File: src/rtl/sd_dma_sec_seq.sv
// Multi-sector SD sequencer: issues one start pulse per sector to the read or
// write controller, steps the sector address on each busy falling edge, and
// reports completion with timeout/abort/zero-count status.
module sd_dma_sec_seq #(
    parameter int unsigned          ADDR_W      = 32,
    parameter int unsigned          CNT_W       = 16,
    parameter int unsigned          TO_W        = 24,
    parameter logic [TO_W-1:0]      TIMEOUT_CYC = 24'd10_000_000
) (
    input  logic              clk,
    input  logic              rst,
    input  logic              req,
    input  logic              req_wr,
    input  logic [ADDR_W-1:0] req_addr,
    input  logic [CNT_W-1:0]  req_cnt,
    input  logic              abort,
    input  logic              rd_busy,
    input  logic              wr_busy,
    output logic              rd_start_en,
    output logic              wr_start_en,
    output logic [ADDR_W-1:0] sec_addr,
    output logic              busy,
    output logic              done,
    output logic              done_lvl,
    output logic [1:0]        status,
    output logic [CNT_W-1:0]  sec_done_cnt
);

    // Counter value that, after one more increment, reaches TIMEOUT_CYC-1.
    localparam logic [TO_W-1:0] TO_LAST = TIMEOUT_CYC - TO_W'(2);

    localparam logic [1:0] ST_OK      = 2'd0;
    localparam logic [1:0] ST_TIMEOUT = 2'd1;
    localparam logic [1:0] ST_ABORT   = 2'd2;
    localparam logic [1:0] ST_ZERO    = 2'd3;

    typedef enum logic [1:0] {
        S_IDLE   = 2'd0,
        S_ISSUE  = 2'd1,
        S_WAIT   = 2'd2,
        S_FINISH = 2'd3
    } state_t;

    state_t            r_state,    w_state_nxt;
    logic              r_req_q;
    logic              r_busy_q;
    logic              r_dir,      w_dir_nxt;
    logic [ADDR_W-1:0] r_addr,     w_addr_nxt;
    logic [CNT_W-1:0]  r_rem,      w_rem_nxt;
    logic [TO_W-1:0]   r_to_cnt,   w_to_cnt_nxt;
    logic              r_rd_start, w_rd_start_nxt;
    logic              r_wr_start, w_wr_start_nxt;
    logic [ADDR_W-1:0] r_sec_addr, w_sec_addr_nxt;
    logic              r_busy,     w_busy_nxt;
    logic              r_done,     w_done_nxt;
    logic              r_done_lvl, w_done_lvl_nxt;
    logic [1:0]        r_status,   w_status_nxt;
    logic [CNT_W-1:0]  r_sec_cnt,  w_sec_cnt_nxt;

    logic w_sel_busy;
    logic w_fall;
    logic w_req_edge;
    logic w_to_exp;

    assign w_sel_busy = r_dir ? wr_busy : rd_busy;
    assign w_fall     = r_busy_q & ~w_sel_busy;
    assign w_req_edge = req & ~r_req_q;
    assign w_to_exp   = (r_to_cnt == TO_LAST);

    // State and output registers.
    always_ff @(posedge clk) begin
        if (rst) begin
            r_state    <= S_IDLE;
            r_req_q    <= 1'b0;
            r_busy_q   <= 1'b0;
            r_dir      <= 1'b0;
            r_addr     <= '0;
            r_rem      <= '0;
            r_to_cnt   <= '0;
            r_rd_start <= 1'b0;
            r_wr_start <= 1'b0;
            r_sec_addr <= '0;
            r_busy     <= 1'b0;
            r_done     <= 1'b0;
            r_done_lvl <= 1'b0;
            r_status   <= ST_OK;
            r_sec_cnt  <= '0;
        end else begin
            r_state    <= w_state_nxt;
            r_req_q    <= req;
            r_busy_q   <= w_sel_busy;
            r_dir      <= w_dir_nxt;
            r_addr     <= w_addr_nxt;
            r_rem      <= w_rem_nxt;
            r_to_cnt   <= w_to_cnt_nxt;
            r_rd_start <= w_rd_start_nxt;
            r_wr_start <= w_wr_start_nxt;
            r_sec_addr <= w_sec_addr_nxt;
            r_busy     <= w_busy_nxt;
            r_done     <= w_done_nxt;
            r_done_lvl <= w_done_lvl_nxt;
            r_status   <= w_status_nxt;
            r_sec_cnt  <= w_sec_cnt_nxt;
        end
    end

    // Next-state and next-output decode.
    always_comb begin
        w_state_nxt    = r_state;
        w_dir_nxt      = r_dir;
        w_addr_nxt     = r_addr;
        w_rem_nxt      = r_rem;
        w_to_cnt_nxt   = r_to_cnt;
        w_rd_start_nxt = 1'b0;
        w_wr_start_nxt = 1'b0;
        w_sec_addr_nxt = r_sec_addr;
        w_busy_nxt     = r_busy;
        w_done_nxt     = 1'b0;
        w_done_lvl_nxt = r_done_lvl;
        w_status_nxt   = r_status;
        w_sec_cnt_nxt  = r_sec_cnt;

        case (r_state)
            S_IDLE: begin
                if (w_req_edge) begin
                    w_dir_nxt      = req_wr;
                    w_addr_nxt     = req_addr;
                    w_rem_nxt      = req_cnt;
                    w_busy_nxt     = 1'b1;
                    w_done_lvl_nxt = 1'b0;
                    w_status_nxt   = ST_OK;
                    w_sec_cnt_nxt  = '0;
                    if (req_cnt != '0) begin
                        w_state_nxt = S_ISSUE;
                    end else begin
                        w_state_nxt  = S_FINISH;
                        w_status_nxt = ST_ZERO;
                    end
                end
            end

            S_ISSUE: begin
                if (abort) begin
                    w_state_nxt  = S_FINISH;
                    w_status_nxt = ST_ABORT;
                end else begin
                    w_sec_addr_nxt = r_addr;
                    w_rd_start_nxt = ~r_dir;
                    w_wr_start_nxt = r_dir;
                    w_to_cnt_nxt   = '0;
                    w_state_nxt    = S_WAIT;
                end
            end

            S_WAIT: begin
                if (w_fall) begin
                    // Falling edge takes priority over a coincident timeout.
                    w_sec_cnt_nxt  = r_sec_cnt + CNT_W'(1);
                    w_sec_addr_nxt = r_sec_addr + ADDR_W'(1);
                    w_rem_nxt      = r_rem - CNT_W'(1);
                    if (r_rem == CNT_W'(1)) begin
                        w_state_nxt  = S_FINISH;
                        w_status_nxt = ST_OK;
                    end else if (abort) begin
                        w_state_nxt  = S_FINISH;
                        w_status_nxt = ST_ABORT;
                    end else begin
                        w_rd_start_nxt = ~r_dir;
                        w_wr_start_nxt = r_dir;
                        w_to_cnt_nxt   = '0;
                    end
                end else if (w_to_exp) begin
                    w_state_nxt  = S_FINISH;
                    w_status_nxt = ST_TIMEOUT;
                end else begin
                    w_to_cnt_nxt = r_to_cnt + TO_W'(1);
                end
            end

            S_FINISH: begin
                w_done_nxt     = 1'b1;
                w_done_lvl_nxt = 1'b1;
                w_busy_nxt     = 1'b0;
                w_state_nxt    = S_IDLE;
            end

            default: begin
                w_state_nxt = S_IDLE;
            end
        endcase
    end

    assign rd_start_en  = r_rd_start;
    assign wr_start_en  = r_wr_start;
    assign sec_addr     = r_sec_addr;
    assign busy         = r_busy;
    assign done         = r_done;
    assign done_lvl     = r_done_lvl;
    assign status       = r_status;
    assign sec_done_cnt = r_sec_cnt;

endmodule
File: config.mk
export PLATFORM = asap7
export DESIGN_NAME = sd_dma_sec_seq
export DESIGN_NICKNAME = d
export VERILOG_FILES = /design/src/rtl/sd_dma_sec_seq.sv
export SDC_FILE = /design/constraint.sdc
export NUM_CORES = 1
export LEC_CHECK = 0
export BUFFER_PORTS_ARGS = -buffer_cell BUFx4_ASAP7_75t_R
export CAP_MARGIN = 20
export CORE_MARGIN = 2.5
export CORE_UTILIZATION = 25
export CORNER = BC
export CTS_BUF_LIST = BUFx8_ASAP7_75t_R
export DETAILED_ROUTE_END_ITERATION = 8
export GPL_TIMING_DRIVEN = 0
export SYNTH_ARGS = -nofsm -noshare
export SYNTH_HDL_FRONTEND = slang
export SYNTH_SLANG_ARGS = --single-unit
File: constraint.sdc
# times in ps, capacitances in fF
create_clock -name clk -period 350 [get_ports clk]
set_clock_uncertainty 5 [all_clocks]
set_input_delay 0 -clock clk [delete_from_list [all_inputs] [get_ports clk]]
set_output_delay 0 -clock clk [all_outputs]
set_load 10 [all_outputs]
==> results of run 1 <==
[metal layers]
layer / routed length (um) / share of wire [%] / global-route usage [%]
M7: 0 / 0 / 0
M6: 2 / 0.058 / 0
M5: 66 / 1.9 / 1.11
M4: 377 / 11 / 2.45
M3: 1620 / 47 / 11.8
M2: 1410 / 41 / 14.0
[what timing repair did]
item,4_1_cts,5_1_grt
hold endpoints to repair,60,0
setup endpoints to repair,0,0
hold buffers,139,0
[critical path, cell delays in order (launching register included)]
cell	delay [ps]
DFFHQNx1	50
OR3x2	37
OR4x1	28
BUFx3	20
OR3x1	35
OR4x1	36
OR5x1	37
NAND3x1	15
[area by class of cell]
| type | count | share of cell area [%] |
|---|---|---|
| Sequential cell | 132 | 27.5 |
| Clock buffer | 19 | 2.38 |
| Tap cell | 152 | 3.17 |
| Inverter | 90 | 2.82 |
| Timing Repair Buffer | 247 | 15.1 |
| Multi-Input combinational cell | 586 | 44.2 |
| Clock inverter | 13 | 0.730 |
| Buffer | 71 | 4.03 |
[cells in the mapped netlist, types with 13 or more instances]
cell type    n
DFFHQNx1   132
OR5x1       15
AND3x1      32
NOR2x1      43
INVx1       90
OR2x2       20
BUFx2       62
AO221x1     13
NAND2x1     58
OA21x2      41
AOI21x1     21
AND2x2      39
AO21x1      49
AO32x1      22
OR3x1       44
OAI21x1     29
OR4x1       39
OA211x2     52
[cells by family (layout without fill, tap and decap cells)]
family	after synthesis	in the layout	synth area share, %
compound gates	259	259	27.8
simple gates	324	324	27.9
buf+inv	161	440	8.71
flops	132	132	35.1
xor+xnor	3	3	0.452
[worst max path at each step]
stage                     depth (start not counted)  slack, ps           end         from
after floorplan                                   8         99  sec_addr[25]  sec_addr[0]
final                                             7         73  sec_addr[31]  sec_addr[0]
after global routing                              8         70  sec_addr[29]  sec_addr[0]
after detailed placement                          8         79  sec_addr[29]  sec_addr[0]
after global placement                            8         79  sec_addr[29]  sec_addr[0]
after CTS                                         7         80  sec_addr[31]  sec_addr[0]
[power groups by stage]
stage | Sequential (mW) | Combinational, mW | Clock, mW
2_1_floorplan | 0.658 | 0.251 | 0
3_3_place_gp | 0.663 | 0.328 | 0
3_5_place_dp | 0.663 | 0.329 | 0
4_1_cts | 0.645 | 0.371 | 0.514
5_1_grt | 0.647 | 0.387 | 0.534
6_report | 0.645 | 0.371 | 0.513
[sequential cells by signal, summed over array words and instances (netlist names)]
signal	count
wr_start_en	1
r_busy_q	1
r_dir	1
sec_addr	32
done	1
rd_start_en	1
done_lvl	1
r_to_cnt	24
r_addr	32
r_req_q	1
r_state	2
r_rem	16
busy	1
sec_done_cnt	16
status	2
[metrics by stage]
stage / cells / setup slack, ps / instance area (um^2) / hold slack, ps
floorplan: 879 / 98.8 / 110 / -2.85
global placement: 1139 / 79.0 / 125 / 15.5
detailed placement: 1139 / 79.2 / 125 / 15.4
CTS: 1310 / 80.1 / 140 / 1.01
global route: 1310 / 70.5 / 140 / 1.26
finish: 1310 / 73.0 / 140 / 2.88
==> metrics, run 1 <==
internal power=1.05 mW; area grow syn2layout=27.3%; Num CTS Buffers=17; first drt pass iteration count=4; # H-tree levels=4; most frequent cells in the layout=BUFx2, DFFHQNx1, BUFx4, INVx1, NAND2x1; Crit path arrival time=309 ps; FF-to-FF Start=sec_addr[0]; Async S/R FF share, synth=0%; Net Sw Power=approximately 470 uW; area of the multi-input gates=61.7 um^2; sink of the worst hold path=r_rem[0]; Comb power frac=24.3%; final clock period utilization by the worst path=79.1%; WL/cell=~2.7 um; share of layout cells above drive strength 1=a little under half; vias in the first global route=8715; r2r endpoint=sec_addr[31]; leading area contributor after synthesis=DFFHQNx1; Resized Gates After CTS=0; Initial Util=25.6%; Boundary Pins=110; via-per-instance ratio=approximately 7.4; HP Start=req_cnt[0]; Critical Path Sink Type=flip-flop; Routed Antenna Nets=0; die outline area=674 um^2; hold depth=5; Clock Latency Late Sink=50 ps; Hold Crit Class=input pin to flip-flop; CP startpoint kind=flip-flop; CTS tree=done; first-pass GRT wire length=5.12 mm; FMAX=3610 MHz; Slew headroom=76.4%; Via Count=a little under 10000; Mapped Cells=879; share of the synthesized area in the top cell type=35.1%; minimum clock period=between 200 and 300 ps; Setup Fix Bufs, Post-CTS=0; clk slew on worst S/H paths=13 ps; Post-DP HPWL=between 2 and 3 mm; DRT iter0 DRCs=246; Core Area=approximately 430 um^2; NumNets Final=1200; Avg Inst Size Synth=0.125 um^2; Clock Path Buffers=2; # diodes=0; RSZ-0062 raised after global routing=false; fillers=2039; post-synthesis register bit count=~130; Req. time, crit path=382 ps; leak pwr=slightly below 90 nW; commonest non-fill, non-tap cell in the layout=BUFx2; reg2reg path depth=7; fin util=32.6%; CTS sink cnt=132; GP Congestion=0.572; setup violators final=0; Slew Viols, Final=0; power per cell area=between 10000 and 15000 mW/mm^2; worst-path maximum fanout=10; Reg power frac=between 40 and 50%; Max-Cap Viols=0; GR Overflow Total=0; number of port buffers=108; syn_nets=934; Overall Global Routing Usage=under 10%; routed wire length=3.47 mm; hold violation total from the final report=0; Final Power=1.53 mW; reg-to-reg setup timing slack=73 ps; largest net degree at the start of global routing=17; post-synthesis sequential area ratio=between 30% and 40%; die width=26.0 um; status=finished, final reports clean; switching portion of total power=31.0%; CP Class=flip-flop to flip-flop; Fin Setup TNS=0 ps; ranking of synthesized cells by area=DFFHQNx1, OA211x2, NAND2x1, BUFx2, AO21x1; Synth Flop Type=DFFHQNx1; clk root buf=BUFx8; row count=76; Mapped Area=~110 um^2; Unique masters post-synth=40; maximum vdd drop=~4 mV; FF/Latch Area=38.5 um^2; Clk network pwr share=33.5%; residual DRC count=0; yosys warns=1; die extent in y=26.0 um; Least-Margin Pin Slew=75.7 ps
No activity file was read; power rests on OpenSTA's default activity.
==> run 2, diff against run 1 <==
- clock period: 350 -> 255 ps (I/O delays scaled with it)
==> metrics, run 2 (synthesis results as in run 1) <==
maximum vdd drop=5.43 mV; GR Overflow Total=0; crit-path cells=OR4x1 -> OR4x1 -> OR3x2 -> AO21x1 -> BUFx6f -> BUFx12f -> AO21x1 -> OA211x2; routed wire length=3.49 mm; CTS sink cnt=132; final clock period utilization by the worst path=around 100%; M2 usage in global routing=14.1%; number of port buffers=108; Final Power=2.10 mW; Post-DP HPWL=2.56 mm; Hold Crit Class=input pin to flip-flop; M4 Routed Length=398 um; Fin Setup TNS=0 ps; Slew headroom=76.4%; leak pwr=91.7 nW; post-placement cell area=approximately 130 um^2; Routed Antenna Nets=0; largest net degree at the start of global routing=17; Max-Cap Viols=0; # H-tree levels=4; die outline area=674 um^2; most frequent cells in the layout=BUFx2, DFFHQNx1, BUFx4, INVx1, NAND2x1; M3 Track Usage GR=a little under an eighth; Placed Cells=roughly 1100; hold depth=4; die width=26.0 um; Via Count=9724; DRT M2 WL=1.39 mm; GR Layer Usage M4=2.46%; Req. time, crit path=297 ps; Crit path largest cell delay=46 ps; worst-path maximum fanout=10; CP top delay family=simple AND/OR/NAND/NOR gates; power per cell area=14900 mW/mm^2; row count=76; M3 WL=~1.6 mm; Worst Setup SP=r_to_cnt[4]; Least-Margin Pin Slew=75.4 ps; share of layout cells above drive strength 1=46.5%; Critical Path Sink Type=flip-flop; WL/cell=2.63 um; minimum clock period=252 ps; GP Congestion=0.572; clk slew on worst S/H paths=13 ps; # diodes=0; Worst Setup Slack post-DPL=-15.8 ps; r2r endpoint=r_to_cnt[9]; Final Instance Area=around 140 um^2; die extent in y=26.0 um; fin worst setup slack=approximately 2.5 ps; first drt pass iteration count=4; sink of the worst hold path=r_dir; Clock Path Buffers=2; commonest non-fill, non-tap cell in the layout=BUFx2; Slowest-stage cell, CP=DFFHQNx2; Final Non-Filler Cells=1324; area grow syn2layout=28.6%; CP startpoint kind=flip-flop; HP Start=req_wr; residual DRC count=0; FF-to-FF Start=r_to_cnt[4]; CP Buf/Inv Count=2; CP Class=flip-flop to flip-flop; hold violation total from the final report=0; status=finished, final reports clean; GRT busiest layer=M2; CTS tree=done; reg-to-reg setup timing slack=3 ps; FMAX=3960 MHz; Clock Latency Late Sink=50 ps; Initial Util=25.6%; reg2reg path depth=8; Core Area=429 um^2; Overall Global Routing Usage=roughly 6.1%; Boundary Pins=110; NumNets Final=roughly 1200; via-per-instance ratio=7.34; Num CTS Buffers=17; vias in the first global route=8745; setup violators final=0; DRT iter0 DRCs=224; Crit path arrival time=294 ps; clk root buf=BUFx8; first-pass GRT wire length=5.14 mm; Slew Viols, Final=0
-- run 2: cell types whose count changed in the layout (fill, tap and decap cells not counted) --
| cell | previous run | this run |
|---|---|---|
| BUFx6f | 2 | 3 |
| OR3x2 | 2 | 3 |
| BUFx3 | 5 | 21 |
| BUFx4f | 1 | 3 |
| DFFHQNx1 | 132 | 126 |
| OR3x1 | 44 | 43 |
| BUFx2 | 201 | 196 |
| DFFHQNx2 | 0 | 6 |
-- run 2: per-stage QoR --
step	util, %	hold WS, ps
floorplan	-	-2.85
global placement	29.2	15.5
detailed placement	29.2	15.4
CTS	32.7	1.01
global route	32.9	1.31
finish	32.9	2.72
-- run 2: timing repair --
action,CTS,global route
resized for setup,6,8
hold buffers,139,0
setup buffers,5,10
pin swaps,4,12
cloned,0,0
endpoints found under the hold margin,60,0
endpoints found under the setup margin,16,24
-- run 2: worst register-to-register path, stage by stage (launching register included) --
cell,delay (ps)
DFFHQNx2,46
OR4x1,40
OR4x1,35
OR3x2,30
AO21x1,18
BUFx6f,16
BUFx12f,19
AO21x1,19
OA211x2,22
-- run 2: worst max-delay path by stage --
stage,slack (ps),cells after the start,endpoint
floorplan,4,8,sec_addr[25]
global route,-0.8,8,r_to_cnt[9]
global placement,-16,8,sec_addr[29]
detailed placement,-16,8,sec_addr[29]
CTS,-0.6,7,sec_addr[31]
finish,3,8,r_to_cnt[9]
-- run 2: report_power, final --
group | internal, mW | total (mW) | switching (mW)
Sequential | 0.846 | 0.884 | 0.0388
Clock | 0.361 | 0.705 | 0.344
Combinational | 0.245 | 0.515 | 0.270
Total | 1.45 | 2.10 | 0.653
-- run 2: routing by layer --
metal / vias to the layer above / part of all wire [%]
M5: 4 / 2.0
M1: 3723 / -
M6: 0 / 0.029
M2: 5302 / 40
M4: 91 / 11
M7: - / 0
M3: 604 / 47
-- run 2: cell type report --
cell class	instances	area [um^2]
Fill cell	2043	288
Multi-Input combinational cell	586	61.7
Sequential cell	132	38.6
Timing Repair Buffer	262	22.5
Buffer	70	5.73
Tap cell	152	4.43
Inverter	90	3.94
Clock buffer	19	3.32
Clock inverter	13	1.02
